$ cat src/rtl/fifo_uart_tx.sv
// UART transmitter that drains a synchronous FIFO one byte per frame (8N1).
// Define UART_TX_PARITY_EN to insert an even-parity bit between data and stop.
module fifo_uart_tx #(
  parameter int unsigned CLKS_PER_BIT = 16,
  parameter int unsigned DATA_W       = 8
) (
  input  logic              clk,
  input  logic              rst,
  input  logic              fifo_empty,
  input  logic [DATA_W-1:0] fifo_rd_data,
  output logic              fifo_rd_en,
  output logic              tx,
  output logic              busy,
  output logic              tx_done
);

  localparam int unsigned CW = $clog2(CLKS_PER_BIT);
  localparam int unsigned IW = $clog2(DATA_W);

`ifdef UART_TX_PARITY_EN
  typedef enum logic [2:0] {IDLE, FETCH, LOAD, START, DATA, PARITY, STOP} state_t;
`else
  typedef enum logic [2:0] {IDLE, FETCH, LOAD, START, DATA, STOP} state_t;
`endif

  state_t            state;
  logic [CW-1:0]     cnt;
  logic [IW-1:0]     bit_idx;
  logic [DATA_W-1:0] shift;
  logic              bit_end;
`ifdef UART_TX_PARITY_EN
  logic              par;
`endif

  assign bit_end    = (cnt == CW'(CLKS_PER_BIT - 1));
  assign fifo_rd_en = (state == FETCH);

  always_ff @(posedge clk or posedge rst) begin
    if (rst) begin
      state   <= IDLE;
      cnt     <= '0;
      bit_idx <= '0;
      shift   <= '0;
      tx      <= 1'b1;
      busy    <= 1'b0;
      tx_done <= 1'b0;
`ifdef UART_TX_PARITY_EN
      par     <= 1'b0;
`endif
    end else begin
      tx_done <= 1'b0;
      case (state)
        IDLE: begin
          tx  <= 1'b1;
          cnt <= '0;
          if (!fifo_empty) begin
            state <= FETCH;
            busy  <= 1'b1;
          end
        end
        FETCH: state <= LOAD;
        LOAD: begin
          shift   <= fifo_rd_data;
`ifdef UART_TX_PARITY_EN
          par     <= ^fifo_rd_data;
`endif
          tx      <= 1'b0;
          cnt     <= '0;
          bit_idx <= '0;
          state   <= START;
        end
        START: begin
          if (bit_end) begin
            cnt   <= '0;
            tx    <= shift[0];
            state <= DATA;
          end else begin
            cnt <= cnt + 1'b1;
          end
        end
        DATA: begin
          if (bit_end) begin
            cnt   <= '0;
            shift <= {1'b0, shift[DATA_W-1:1]};
            if (bit_idx == IW'(DATA_W - 1)) begin
              bit_idx <= '0;
`ifdef UART_TX_PARITY_EN
              tx      <= par;
              state   <= PARITY;
`else
              tx      <= 1'b1;
              state   <= STOP;
`endif
            end else begin
              // shift is updated on this same edge, so the next bit is shift[1]
              bit_idx <= bit_idx + 1'b1;
              tx      <= shift[1];
            end
          end else begin
            cnt <= cnt + 1'b1;
          end
        end
`ifdef UART_TX_PARITY_EN
        PARITY: begin
          if (bit_end) begin
            cnt   <= '0;
            tx    <= 1'b1;
            state <= STOP;
          end else begin
            cnt <= cnt + 1'b1;
          end
        end
`endif
        STOP: begin
          if (bit_end) begin
            cnt     <= '0;
            state   <= IDLE;
            busy    <= 1'b0;
            tx_done <= 1'b1;
          end else begin
            cnt <= cnt + 1'b1;
          end
        end
        default: begin
          state <= IDLE;
          tx    <= 1'b1;
          busy  <= 1'b0;
        end
      endcase
    end
  end

endmodule

$ cat config.mk
export PLATFORM = asap7
export DESIGN_NAME = fifo_uart_tx
export DESIGN_NICKNAME = d
export VERILOG_FILES = /design/src/rtl/fifo_uart_tx.sv
export SDC_FILE = /design/constraint.sdc
export NUM_CORES = 1
export LEC_CHECK = 0
export BUFFER_PORTS_ARGS = -buffer_cell BUFx2_ASAP7_75t_R
export CAP_MARGIN = 15
export CORE_MARGIN = 2
export CORE_UTILIZATION = 63
export CORNER = TC
export CTS_BUF_LIST = BUFx4_ASAP7_75t_R BUFx8_ASAP7_75t_R BUFx16f_ASAP7_75t_R
export CTS_CLUSTER_SIZE = 10
export DETAILED_ROUTE_END_ITERATION = 7
export PLACE_DENSITY = 0.89
export SETUP_SLACK_MARGIN = 20.0
export SLEW_MARGIN = 25
export SYNTH_ARGS = -nofsm -noshare
export SYNTH_HDL_FRONTEND = slang
export SYNTH_SLANG_ARGS = --single-unit
$ cat constraint.sdc
# times in ps, capacitances in fF
create_clock -name clk -period 785 [get_ports clk]
set_input_delay 39.25 -clock clk [delete_from_list [all_inputs] [get_ports clk]]
set_output_delay 39.25 -clock clk [all_outputs]
set_load 1 [all_outputs]
# ---- Word-level counts from Yosys, hierarchy flattened
# Index checks and enable logic that the tools add are counted.
dict set report classes {
  n_reduce_logical 11
  n_addsub 2
  n_bitwise 2
  muxes 22
  n_eq_ne 12
}
# operator count
set op_table {}
lappend op_table {{3-bit 2-to-1 mux} 7}
lappend op_table {{3-bit one-hot mux with 6 select lines} 1}
lappend op_table {{8-bit one-hot mux with 2 select lines} 1}
lappend op_table {{2-bit != test (second input constant)} 5}
lappend op_table {{3-bit == test (second input constant)} 3}
lappend op_table {{8-bit 2-to-1 mux} 1}
lappend op_table {{4-bit one-hot mux with 2 select lines} 1}
lappend op_table {{1-bit 2-to-1 mux} 7}
lappend op_table {{3-bit by 2-bit == test with 1-bit output (second input constant)} 2}
lappend op_table {{3-bit one-hot mux with 2 select lines} 1}
lappend op_table {{3-bit AND reduction} 2}
lappend op_table {{5-bit AND reduction} 1}
lappend op_table {{4-bit by 1-bit adder with 4-bit output (second input constant)} 1}
lappend op_table {{4-bit == test (second input constant)} 1}
lappend op_table {{4-bit 2-to-1 mux} 1}
lappend op_table {{1-bit one-hot mux with 4 select lines} 1}
lappend op_table {{2-bit nonzero test} 2}
lappend op_table {{2-bit OR reduction} 2}
lappend op_table {{4-bit OR reduction} 1}
lappend op_table {{3-bit by 1-bit adder with 3-bit output (second input constant)} 1}
lappend op_table {{3-bit by 1-bit == test with 1-bit output (second input constant)} 1}
lappend op_table {{3-bit zero test} 1}
lappend op_table {{1-bit one-hot mux with 3 select lines} 1}
lappend op_table {{3-bit OR reduction} 1}
lappend op_table {{other kinds (2)} 3}
dict set report word_totals {
  reg_bits 21
  word_cells 56
  out_inout_bits 4
}

# ---- Depth between registers and ports, before layout
# Gate-level depths: netlist of the first run.
dict set report logic_depth {
  word_depth 4
  ltp_mapped 6
  mapped_depth_nobuf 4
}

# ---- Worst setup path after synthesis of the first run
# Ideal clock, no wire load.
dict set report synth_path {
  path_type {flip-flop to flip-flop}
  startpoint {register cnt[0]}
  endpoint {register bit_idx[1]}
  required_time_ps 763.2
  n_path_buf 2
  setup_slack_ps 500.0
  period_less_slack_ps 285.0
  stages_incl_launch_ff 7
  t_arrival_ps 263.2
  path_cell_list {DFFASRHQNx1 OR4x1 BUFx6f OR3x1 BUFx6f AOI21x1 AO32x1}
}
dict set report synth_via {
  elab_chain_len 3
}
# element line
set synth_lines {}
lappend synth_lines {{start: declaration} 27} ;# logic [CW-1:0] cnt;
lappend synth_lines {{start signal: assignment} 78} ;# cnt <= cnt + 1'b1;
lappend synth_lines {{start signal: assignment} 100} ;# cnt <= cnt + 1'b1;
lappend synth_lines {{start signal: assignment} 121} ;# cnt <= cnt + 1'b1;
lappend synth_lines {{4-bit == test} 35} ;# assign bit_end = (cnt == CW'(CLKS_PER_BIT - 1));
lappend synth_lines {{2-bit != test (no source line)} --}
lappend synth_lines {{2-bit AND reduction (no source line)} --}
lappend synth_lines {{end signal: assignment} 96} ;# bit_idx <= bit_idx + 1'b1;
lappend synth_lines {{end: declaration} 28} ;# logic [IW-1:0] bit_idx;
# No other way between the ends.
# A chain may end at the register's enable or synchronous reset.

# ---- Worst setup path in the final report of the first run
dict set report layout_path {
  startpoint {register state[2]}
  endpoint {register tx}
}
dict set report layout_via {
  elab_chain_len 4
}
# element line
set layout_lines {}
lappend layout_lines {{start: declaration} 26} ;# state_t state;
lappend layout_lines {{start signal: assignment} 40} ;# state <= IDLE;
lappend layout_lines {{start signal: assignment} 57} ;# state <= FETCH;
lappend layout_lines {{start signal: assignment} 61} ;# FETCH: state <= LOAD;
lappend layout_lines {{parallel branches: the longest is 4 deep, another holds 1-bit one-hot mux with 4 select lines} --}
lappend layout_lines {{end signal: assignment} 75} ;# tx <= shift[0];
lappend layout_lines {{end signal: assignment} 97} ;# tx <= shift[1];
lappend layout_lines {{end: declaration} 12} ;# output logic tx,
# Parallel ways; which one is timed is not known.

==> metrics.cfg, run 1 <==
[setup_path]
end_kind=register
startpoint_type=register
arrival_ps=377
path_class=reg -> reg
max_stage_delay_ps=135
cp_max_fo=25
path_cells=INVx1 > AND2x2 > AO32x1 > AOI22x1
cp.required_ps=821
crit_slowest_cell=DFFASRHQNx1
reg2regPathDepth=4

[yosys]
synth-xor-area-share_pct=1.645
synth.avg_cell_area_um2=0.1363
syn_inst=143
yosysTopAreaCell=DFFASRHQNx1
synthSimpleGateAreaFrac_pct=16.16
synth_comb_area_leader=compound AO/OA/AOI/OAI gates
yosysWarnings=1
netlist_area_um2=19.49
synth_fa_ha_area_share_pct=0
synth_cell_types=28
synth_seq_cells=21
synth-compound-area-share_pct=30.67
synthTopCellsByArea=DFFASRHQNx1, AO221x1, OR3x1
seq_area_frac_synth_pct=40.84
yosysTopAreaCellShare_pct=40.84

[global_route]
grt_pass1_wl_um=579
track_usage_pct=4.816
grt_max_degree=26
grt_pass1_vias=1309
grt_overflow=0

[timing]
finalWorstSetupSlack_ps=444.2
max_slew.worst_pin.slew_ps=181.3
hold_violations=0
maxSlewHeadroom_pct=43.34
maxSlewViolCount=0
finalClockSkew_ps=2.799
setup_tns_ps=0
fmax_mhz=2934
rsz0062_at_grt=false
setup_viol=0
fin_crit_sh_pct=43.42
fin_crit_ps=340.8

[placed_design]
place.gp.congestion=0.4959
post-place-ws_ps=447.4
post-dp-hpwl_um=264.3
port_buffers=14
placedCellCount=207

[floorplan]
coreArea_um2=29.74
dieArea_um2=91.43
die_width_um=9.562
initial_utilization_pct=65.54
ios=15
die_y_um=9.562
row_count=20

[cells_and_area]
stdcell_count=211
multi_input_area_um2=9.448
area_delta_synth_final_pct=12.49
nNetsFinal=183
fillers=168
diodes=0
seq_area_um2=7.961
drive_above_1_share_pct=23.98
layout_commonest_cell=INVx1
most-common-layout-cells=INVx1, DFFASRHQNx1, TIEHIx1, OR3x1, BUFx2

[route]
wl_per_cell_um=1.668
antenna_left=0
viasPerCell=6.682
first_iter_violations=44
dr.pass1.iters=4
vias=1410
drc=0
postRouteWirelength_um=352

[power_and_ir_drop]
leakage_uw=0.01804
vdd_ir_drop_max_mv=1.208
powerDensity_mw_per_mm2=2104

[cts]
ctsLongestPathBuffers=2
cts.reportedPaths.clkPinSlew_ps=23
cts_setup_buffers=0
root_buffer=BUFx4
ctsHoldBuffers=0
cts_resized=0
cts_buffers=3
cts_tree=built
clk_latency_ps=52
cts-htree-levels=1
cts.sinks=21

[worst_hold_path]
hold_class=in -> reg
hold_depth=3

[job]
max-cap-violations=0

[run_status]
outcome=finished clean

[worst paths after layout]
kind / from / end / slack, ps
setup / recovery: state[2] / tx / 444
hold / removal: fifo_empty / state[0] / 21
setup reg to reg: state[2] / tx / 444
hold reg to reg: tx / tx / 59
max in group asynchronous: rst / tx / 684
min in group asynchronous: rst / shift[2] / 26
[per-stage QoR]
step / utilization [%] / area [um^2] / hold slack [ps] / power (uW)
after floorplan: - / 20.37 / 55.06 / 26.98
after global placement: 72.35 / 21.52 / 58.62 / 28.23
after detailed placement: 72.35 / 21.52 / 58.66 / 28.27
after CTS: 73.73 / 21.93 / 21.07 / 46.37
after global routing: 73.73 / 21.93 / 19.94 / 47.85
final: 73.73 / 21.93 / 21.41 / 46.13
[cell type report]
class,count,area share [%]
clock buffers,4,1.862
well taps,40,5.319
inverters,23,4.588
tie cells,21,4.189
multi-input cells,88,43.09
repair buffers,14,4.654
flip-flops and latches,21,36.30
[worst max-delay path: cells and delay by family (launching register included)]
kind / cells / cell delay (ps)
AOI/OAI and AO/OA: 2 / 50
buffers and inverters: 1 / 85
DFF: 1 / 135
and+or+nand+nor: 1 / 49
[state kept, by name, summed over array words and instances, names as in the netlist]
register  cells
tx            1
state         3
shift         8
busy          1
tx_done       1
cnt           4
bit_idx       3
[kinds of logic (layout without fill, tap and decap cells)]
kind of cell | Yosys count | after routing
xor+xnor | 2 | 2
simple gates | 35 | 35
other cells | 1 | 21
flops | 21 | 21
compound gates | 51 | 51
buf+inv | 33 | 41
[synth_stat cells (all sizes together)]
cell type / n
AND3: 2
OA21: 12
DFFASRHQN: 21
AND2: 4
OAI22: 2
OR3: 15
XOR2: 1
TIEHI: 1
AO21: 11
AOI21: 1
OA211: 3
AO221: 9
AOI22: 1
AO22: 4
AO32: 2
BUF: 10
NOR2: 4
XNOR2: 1
OR2: 1
AO222: 1
OR4: 2
AOI211: 1
OAI21: 4
INV: 23
NAND2: 7
[report_power, final]
group / leakage (uW) / internal (uW) / total (uW) / switching (uW)
logic: 0.0139 / 1.74 / 4.11 / 2.35
registers: 0.00370 / 23.3 / 23.6 / 0.224
clock network: 0.000477 / 9.19 / 18.5 / 9.28
[layer usage]
metal	routed length, um	share of wire, %	global-route usage (%)	vias up
M7	0	0	0	-
M1	-	-	-	537
M4	27	7.7	1.178	16
M3	182	52	10.25	80
M6	0	0	0	0
M2	124	35	9.872	777
M5	19	5.4	1.928	0
(Power assumes the default switching activity.)
==> run 2: changes to the inputs <==
Settings changed: CORE_UTILIZATION 63 to 58, PLACE_DENSITY 0.89 to 0.83.
Clock period 785 ps to 350 ps, I/O delays scaled along.
==> metrics.cfg, run 2 (synthesized netlist as in run 1, its figures left out) <==
[worst_hold_path]
hold_class=in -> async

[cells_and_area]
stdcell_count=218  ; +3.3%
most-common-layout-cells=INVx1, DFFASRHQNx1, TIEHIx1, BUFx2, OR3x1
drive_above_1_share_pct=26.97  ; +3.0 points
seq_area_um2=7.961  ; unchanged
area_delta_synth_final_pct=15.26
utilization_pct=72.69  ; -1.0 points
fillers=178  ; +6.0%
nNetsFinal=190  ; +3.8%
multi_input_area_um2=9.448  ; unchanged
reg_top3=shift (8), cnt (4)
largest_register=shift
diodes=0  ; unchanged
layout_commonest_cell=INVx1
largest_register_ffs=8  ; unchanged

[floorplan]
die_width_um=9.797  ; +2.5%
coreArea_um2=30.91  ; +3.9%
row_count=20  ; unchanged
die_y_um=9.797  ; +2.5%
ios=15  ; unchanged
initial_utilization_pct=63.06  ; -2.5 points
dieArea_um2=95.98  ; +5.0%

[timing]
fin_crit_sh_pct=83.31  ; +40 points
maxSlewViolCount=0  ; unchanged
hold_violations=0  ; unchanged
finalClockSkew_ps=2.551  ; -0.2484 ps
hold_ws_ps=3.224  ; -18.18 ps
max_slew.worst_pin.slew_ps=100.8  ; -80.53 ps
setup_viol=0  ; unchanged
fmax_mhz=3430  ; +17%
fin_crit_ps=291.6  ; -49.26 ps
rsz0062_at_grt=false
maxSlewHeadroom_pct=68.51  ; +25 points
setup_tns_ps=0  ; unchanged

[setup_path]
cp.required_ps=386  ; -435 ps
crit_slowest_cell=DFFASRHQNx1
startpoint_type=register
max_stage_delay_ps=82  ; -53 ps
cp.depth=4  ; unchanged
arrival_ps=328  ; -49 ps
rr_endpoint=bit_idx[1]
path_class=reg -> reg
r2r_setup_slack_ps=58  ; -386 ps
crit_start=cnt[0]
cp_max_fo=10  ; -60%
reg2regPathDepth=4  ; unchanged
path_cells=OR4x1 > OR3x1 > AOI21x1 > AO32x1
crit_path_end=bit_idx[1]
worstReg2RegStart=cnt[0]
end_kind=register
crit_family=simple AND/OR/NAND/NOR gates
path_buf_inv=0  ; -1

[power_and_ir_drop]
power_frac_seq_pct=52.4  ; +1.3 points
pwr-share-comb_pct=9.7  ; +0.8 points
p_sw_share_pct=27.52  ; +1.8 points
p_int_uw=73.06  ; +110%
leakage_uw=0.01903  ; +5.5%
vdd_ir_drop_max_mv=3.353  ; +180%
p_total_uw=100.8  ; +120%
p_sw_uw=27.75  ; +130%
powerDensity_mw_per_mm2=4488  ; +110%
p_clk_share_pct=37.9  ; -2.1 points

[cts]
cts_tree=built
ctsLongestPathBuffers=2  ; unchanged
cts_buffers=3  ; unchanged
root_buffer=BUFx4
cts_setup_buffers=0  ; unchanged
cts.reportedPaths.clkPinSlew_ps=23  ; about the same
cts-htree-levels=1  ; unchanged
cts.sinks=21  ; unchanged
clk_latency_ps=52  ; about the same

[route]
postRouteWirelength_um=365  ; +3.7%
wl_per_cell_um=1.674  ; +0.36%
viasPerCell=6.807  ; +1.9%
drc=0  ; unchanged
first_iter_violations=82  ; +86%
vias=1484  ; +5.2%
antenna_left=0  ; unchanged
dr.pass1.iters=2  ; -2

[job]
max-cap-violations=0  ; unchanged

[global_route]
grt_pass1_wl_um=615  ; +6.2%
track_usage_pct=4.637  ; -0.18 points
grt_overflow=0  ; unchanged
grt_pass1_vias=1358  ; +3.7%
grt-busiest-layer=M2
grtUsagem2_pct=10.09  ; +0.22 points
use_m4_pct=1.495  ; +0.32 points
grt_max_degree=24  ; -7.7%
use_m3_pct=9.575  ; -0.68 points

[placed_design]
port_buffers=14  ; unchanged
place.gp.congestion=0.4991  ; +0.65%
placedCellCount=212  ; +2.4%
post-dp-hpwl_um=271.8  ; +2.8%

[run_status]
outcome=finished clean

run 2: cell count changes in the layout (fill, tap and decap cells not counted):
cell	delta
BUFx4	-1
INVx2	+1
BUFx2	+2
BUFx3	+5
run 2: per-layer routing:
layer	share of wire (%)	up-vias	wire, um
M1	-	551	-
M2	36	821	133
M3	52	100	188
M4	9.0	12	33
M5	2.5	0	9
M6	0	0	0
M7	0	-	0
run 2: through the flow:
stage	area [um^2]	setup slack, ps
floorplan	20.37	65.01
global placement	21.96	66.08
detailed placement	21.96	59.42
CTS	22.47	59.59
global route	22.47	51.27
finish	22.47	58.42
run 2: worst min-delay path by stage:
stage                     slack (ps)        to       startpoint  cells after the start
after floorplan                   38  state[0]       fifo_empty                      2
after CTS                          6  shift[4]              rst                      4
after detailed placement          49   tx_done              rst                      3
after global placement            49  shift[4]              rst                      3
after global routing               7  shift[7]  fifo_rd_data[7]                      3
final                              3    cnt[3]              rst                      4
run 2: final cells by class:
class,instances,share of cell area [%]
Multi-Input combinational cell,88,42.05
Sequential cell,21,35.43
Timing Repair Buffer,21,7.138
Tap cell,40,5.191
Inverter,23,4.478
Tie cell,21,4.088
Clock buffer,3,1.363
Clock inverter,1,0.2596
run 2: power groups by stage:
| stage | Combinational (uW) | Sequential (uW) | Clock (uW) |
|---|---|---|---|
| floorplan | 6.26 | 54.2 | 0 |
| finish | 9.82 | 52.8 | 38.2 |
| global route | 10.4 | 52.8 | 41.0 |
| detailed placement | 9.29 | 54.3 | 0 |
| global placement | 9.21 | 54.3 | 0 |
| CTS | 9.72 | 52.8 | 38.6 |
run 2: worst min-delay path, stage by stage:
cell   delay [ps]
BUFx2          15
BUFx2          17
INVx1           7
BUFx3          35
run 2: what timing repair did:
action	4_1_cts	5_1_grt
endpoints found under the setup margin	0	0
hold endpoints to repair	22	0
gates resized for setup	0	0
hold buffers	2	0
==> run 3: changes to the inputs <==
Clock period 350 ps to 270 ps, I/O delays scaled along.
==> metrics.cfg, run 3 (synthesized netlist as in run 1, its figures left out) <==
[route]
postRouteWirelength_um=375  ; +2.7%
drc=0  ; unchanged
vias=1504  ; +1.3%
antenna_left=0  ; unchanged
first_iter_violations=33  ; -60%
dr.pass1.iters=4  ; +2
wl_per_cell_um=1.652  ; -1.3%
viasPerCell=6.626  ; -2.7%

[floorplan]
dieArea_um2=95.98  ; unchanged
die_width_um=9.797  ; unchanged
ios=15  ; unchanged
row_count=20  ; unchanged
coreArea_um2=30.91  ; unchanged
die_y_um=9.797  ; unchanged
initial_utilization_pct=63.06  ; unchanged

[cts]
cts.sinks=21  ; unchanged
cts-htree-levels=1  ; unchanged
ctsLongestPathBuffers=2  ; unchanged
root_buffer=BUFx4
cts.reportedPaths.clkPinSlew_ps=23  ; about the same
cts_buffers=3  ; unchanged
clk_latency_ps=52  ; about the same
cts_tree=built

[worst_hold_path]
hold_class=in -> reg

[setup_path]
path_class=reg -> reg
cp.required_ps=306  ; -80 ps
crit_family=flip-flops
cp_max_fo=8  ; -2
path_buf_inv=1  ; +1
crit_slowest_cell=DFFASRHQNx1
arrival_ps=279  ; -48 ps
end_kind=register
max_stage_delay_ps=82  ; about the same
startpoint_type=register
path_cells=BUFx3 > NAND2x1 > OR3x1 > AO221x1 > OA21x2

[global_route]
track_usage_pct=4.576  ; -0.062 points
grt_pass1_vias=1311  ; -3.5%
grt_overflow=0  ; unchanged
grt_pass1_wl_um=593  ; -3.6%
grt_max_degree=20  ; -17%

[timing]
fmax_mhz=4104  ; +20%
fin_crit_ps=243.7  ; -47.91 ps
hold_violations=0  ; unchanged
max_slew.worst_pin.slew_ps=91.98  ; -8.803 ps
rsz0062_at_grt=false
hold_ws_ps=3.199  ; -0.02452 ps
maxSlewHeadroom_pct=71.26  ; +2.8 points
fin_crit_sh_pct=90.25  ; +6.9 points
finalClockSkew_ps=2.499  ; -0.05182 ps
setup_viol=0  ; unchanged
setup_tns_ps=0  ; unchanged
maxSlewViolCount=0  ; unchanged

[cells_and_area]
largest_register_ffs=8  ; unchanged
most-common-layout-cells=INVx1, DFFASRHQNx1, TIEHIx1, BUFx2, OR3x1
reg_top3=shift (8), cnt (4)
utilization_pct=75.61  ; +2.9 points
largest_register=shift
diodes=0  ; unchanged
area_delta_synth_final_pct=19.90
finalInstanceArea_um2=23.37  ; +4.0%
nNetsFinal=199  ; +4.7%
drive_above_1_share_pct=31.55  ; +4.6 points

[placed_design]
place.gp.congestion=0.5324  ; +6.7%
port_buffers=14  ; unchanged
placed_area_um2=22.37  ; +1.9%
post-dp-hpwl_um=275.4  ; +1.3%

[power_and_ir_drop]
p_total_uw=136.0  ; +35%
powerDensity_mw_per_mm2=5817  ; +30%
leakage_uw=0.02110  ; +11%
vdd_ir_drop_max_mv=3.435  ; +2.4%

[run_status]
outcome=finished clean

[job]
max-cap-violations=0  ; unchanged

run 3: cell types whose count changed in the layout (fill, tap and decap cells not counted), sizes merged:
cell / before / now
INV: 24 / 23
BUF: 24 / 34
run 3: worst reg2reg max path: stages, from the launching register on:
cell,delay [ps]
DFFASRHQNx1,82
BUFx3,37
NAND2x1,34
OR3x1,27
AO221x1,25
OA21x2,23
run 3: metal layers:
layer	track usage, %	wire [um]
M2	9.352	128
M3	10.17	202
M4	1.329	35
M5	1.140	8
M6	0	0
M7	0	0
run 3: layout make-up:
class                           instances  area, um^2
Sequential cell                        21       7.961
Tie cell                               21      0.9185
Inverter                               23       1.035
Fill cell                             170       7.538
Multi-Input combinational cell         88       9.448
Timing Repair Buffer                   30       2.435
Tap cell                               40       1.166
Clock buffer                            4      0.4082
run 3: path summary, 6_finish.rpt:
path,from,to,slack (ps),cells after the start
max,state[0],shift[3],26,5
min,fifo_rd_data[7],shift[7],3,3
max reg2reg,state[0],shift[3],26,5
min reg2reg,tx,tx,57,1
max in group asynchronous,rst,shift[1],188,5
min in group asynchronous,rst,tx_done,10,4
run 3: per-stage QoR:
| step | std cells | setup WS, ps |
|---|---|---|
| after floorplan | 163 | -10.26 |
| after global routing | 227 | 22.29 |
| after CTS | 223 | 21.15 |
| after detailed placement | 216 | 23.21 |
| final | 227 | 26.33 |
| after global placement | 216 | 28.10 |
run 3: report_power, final:
group          total (uW)  internal, uW  leakage [uW]  switching [uW]
Combinational        12.9          5.91        0.0169            7.01
Clock                54.6          26.7      0.000477            27.8
Sequential           68.5          67.8       0.00370           0.655
Total                 136           100        0.0211            35.5
run 3: timing repair:
item	in CTS	in global routing
setup buffers	0	4
hold endpoints to repair	10	0
endpoints found under the setup margin	1	8
hold buffers	3	0
gates cloned	0	0
pin swaps	0	1
resized for setup	1	1
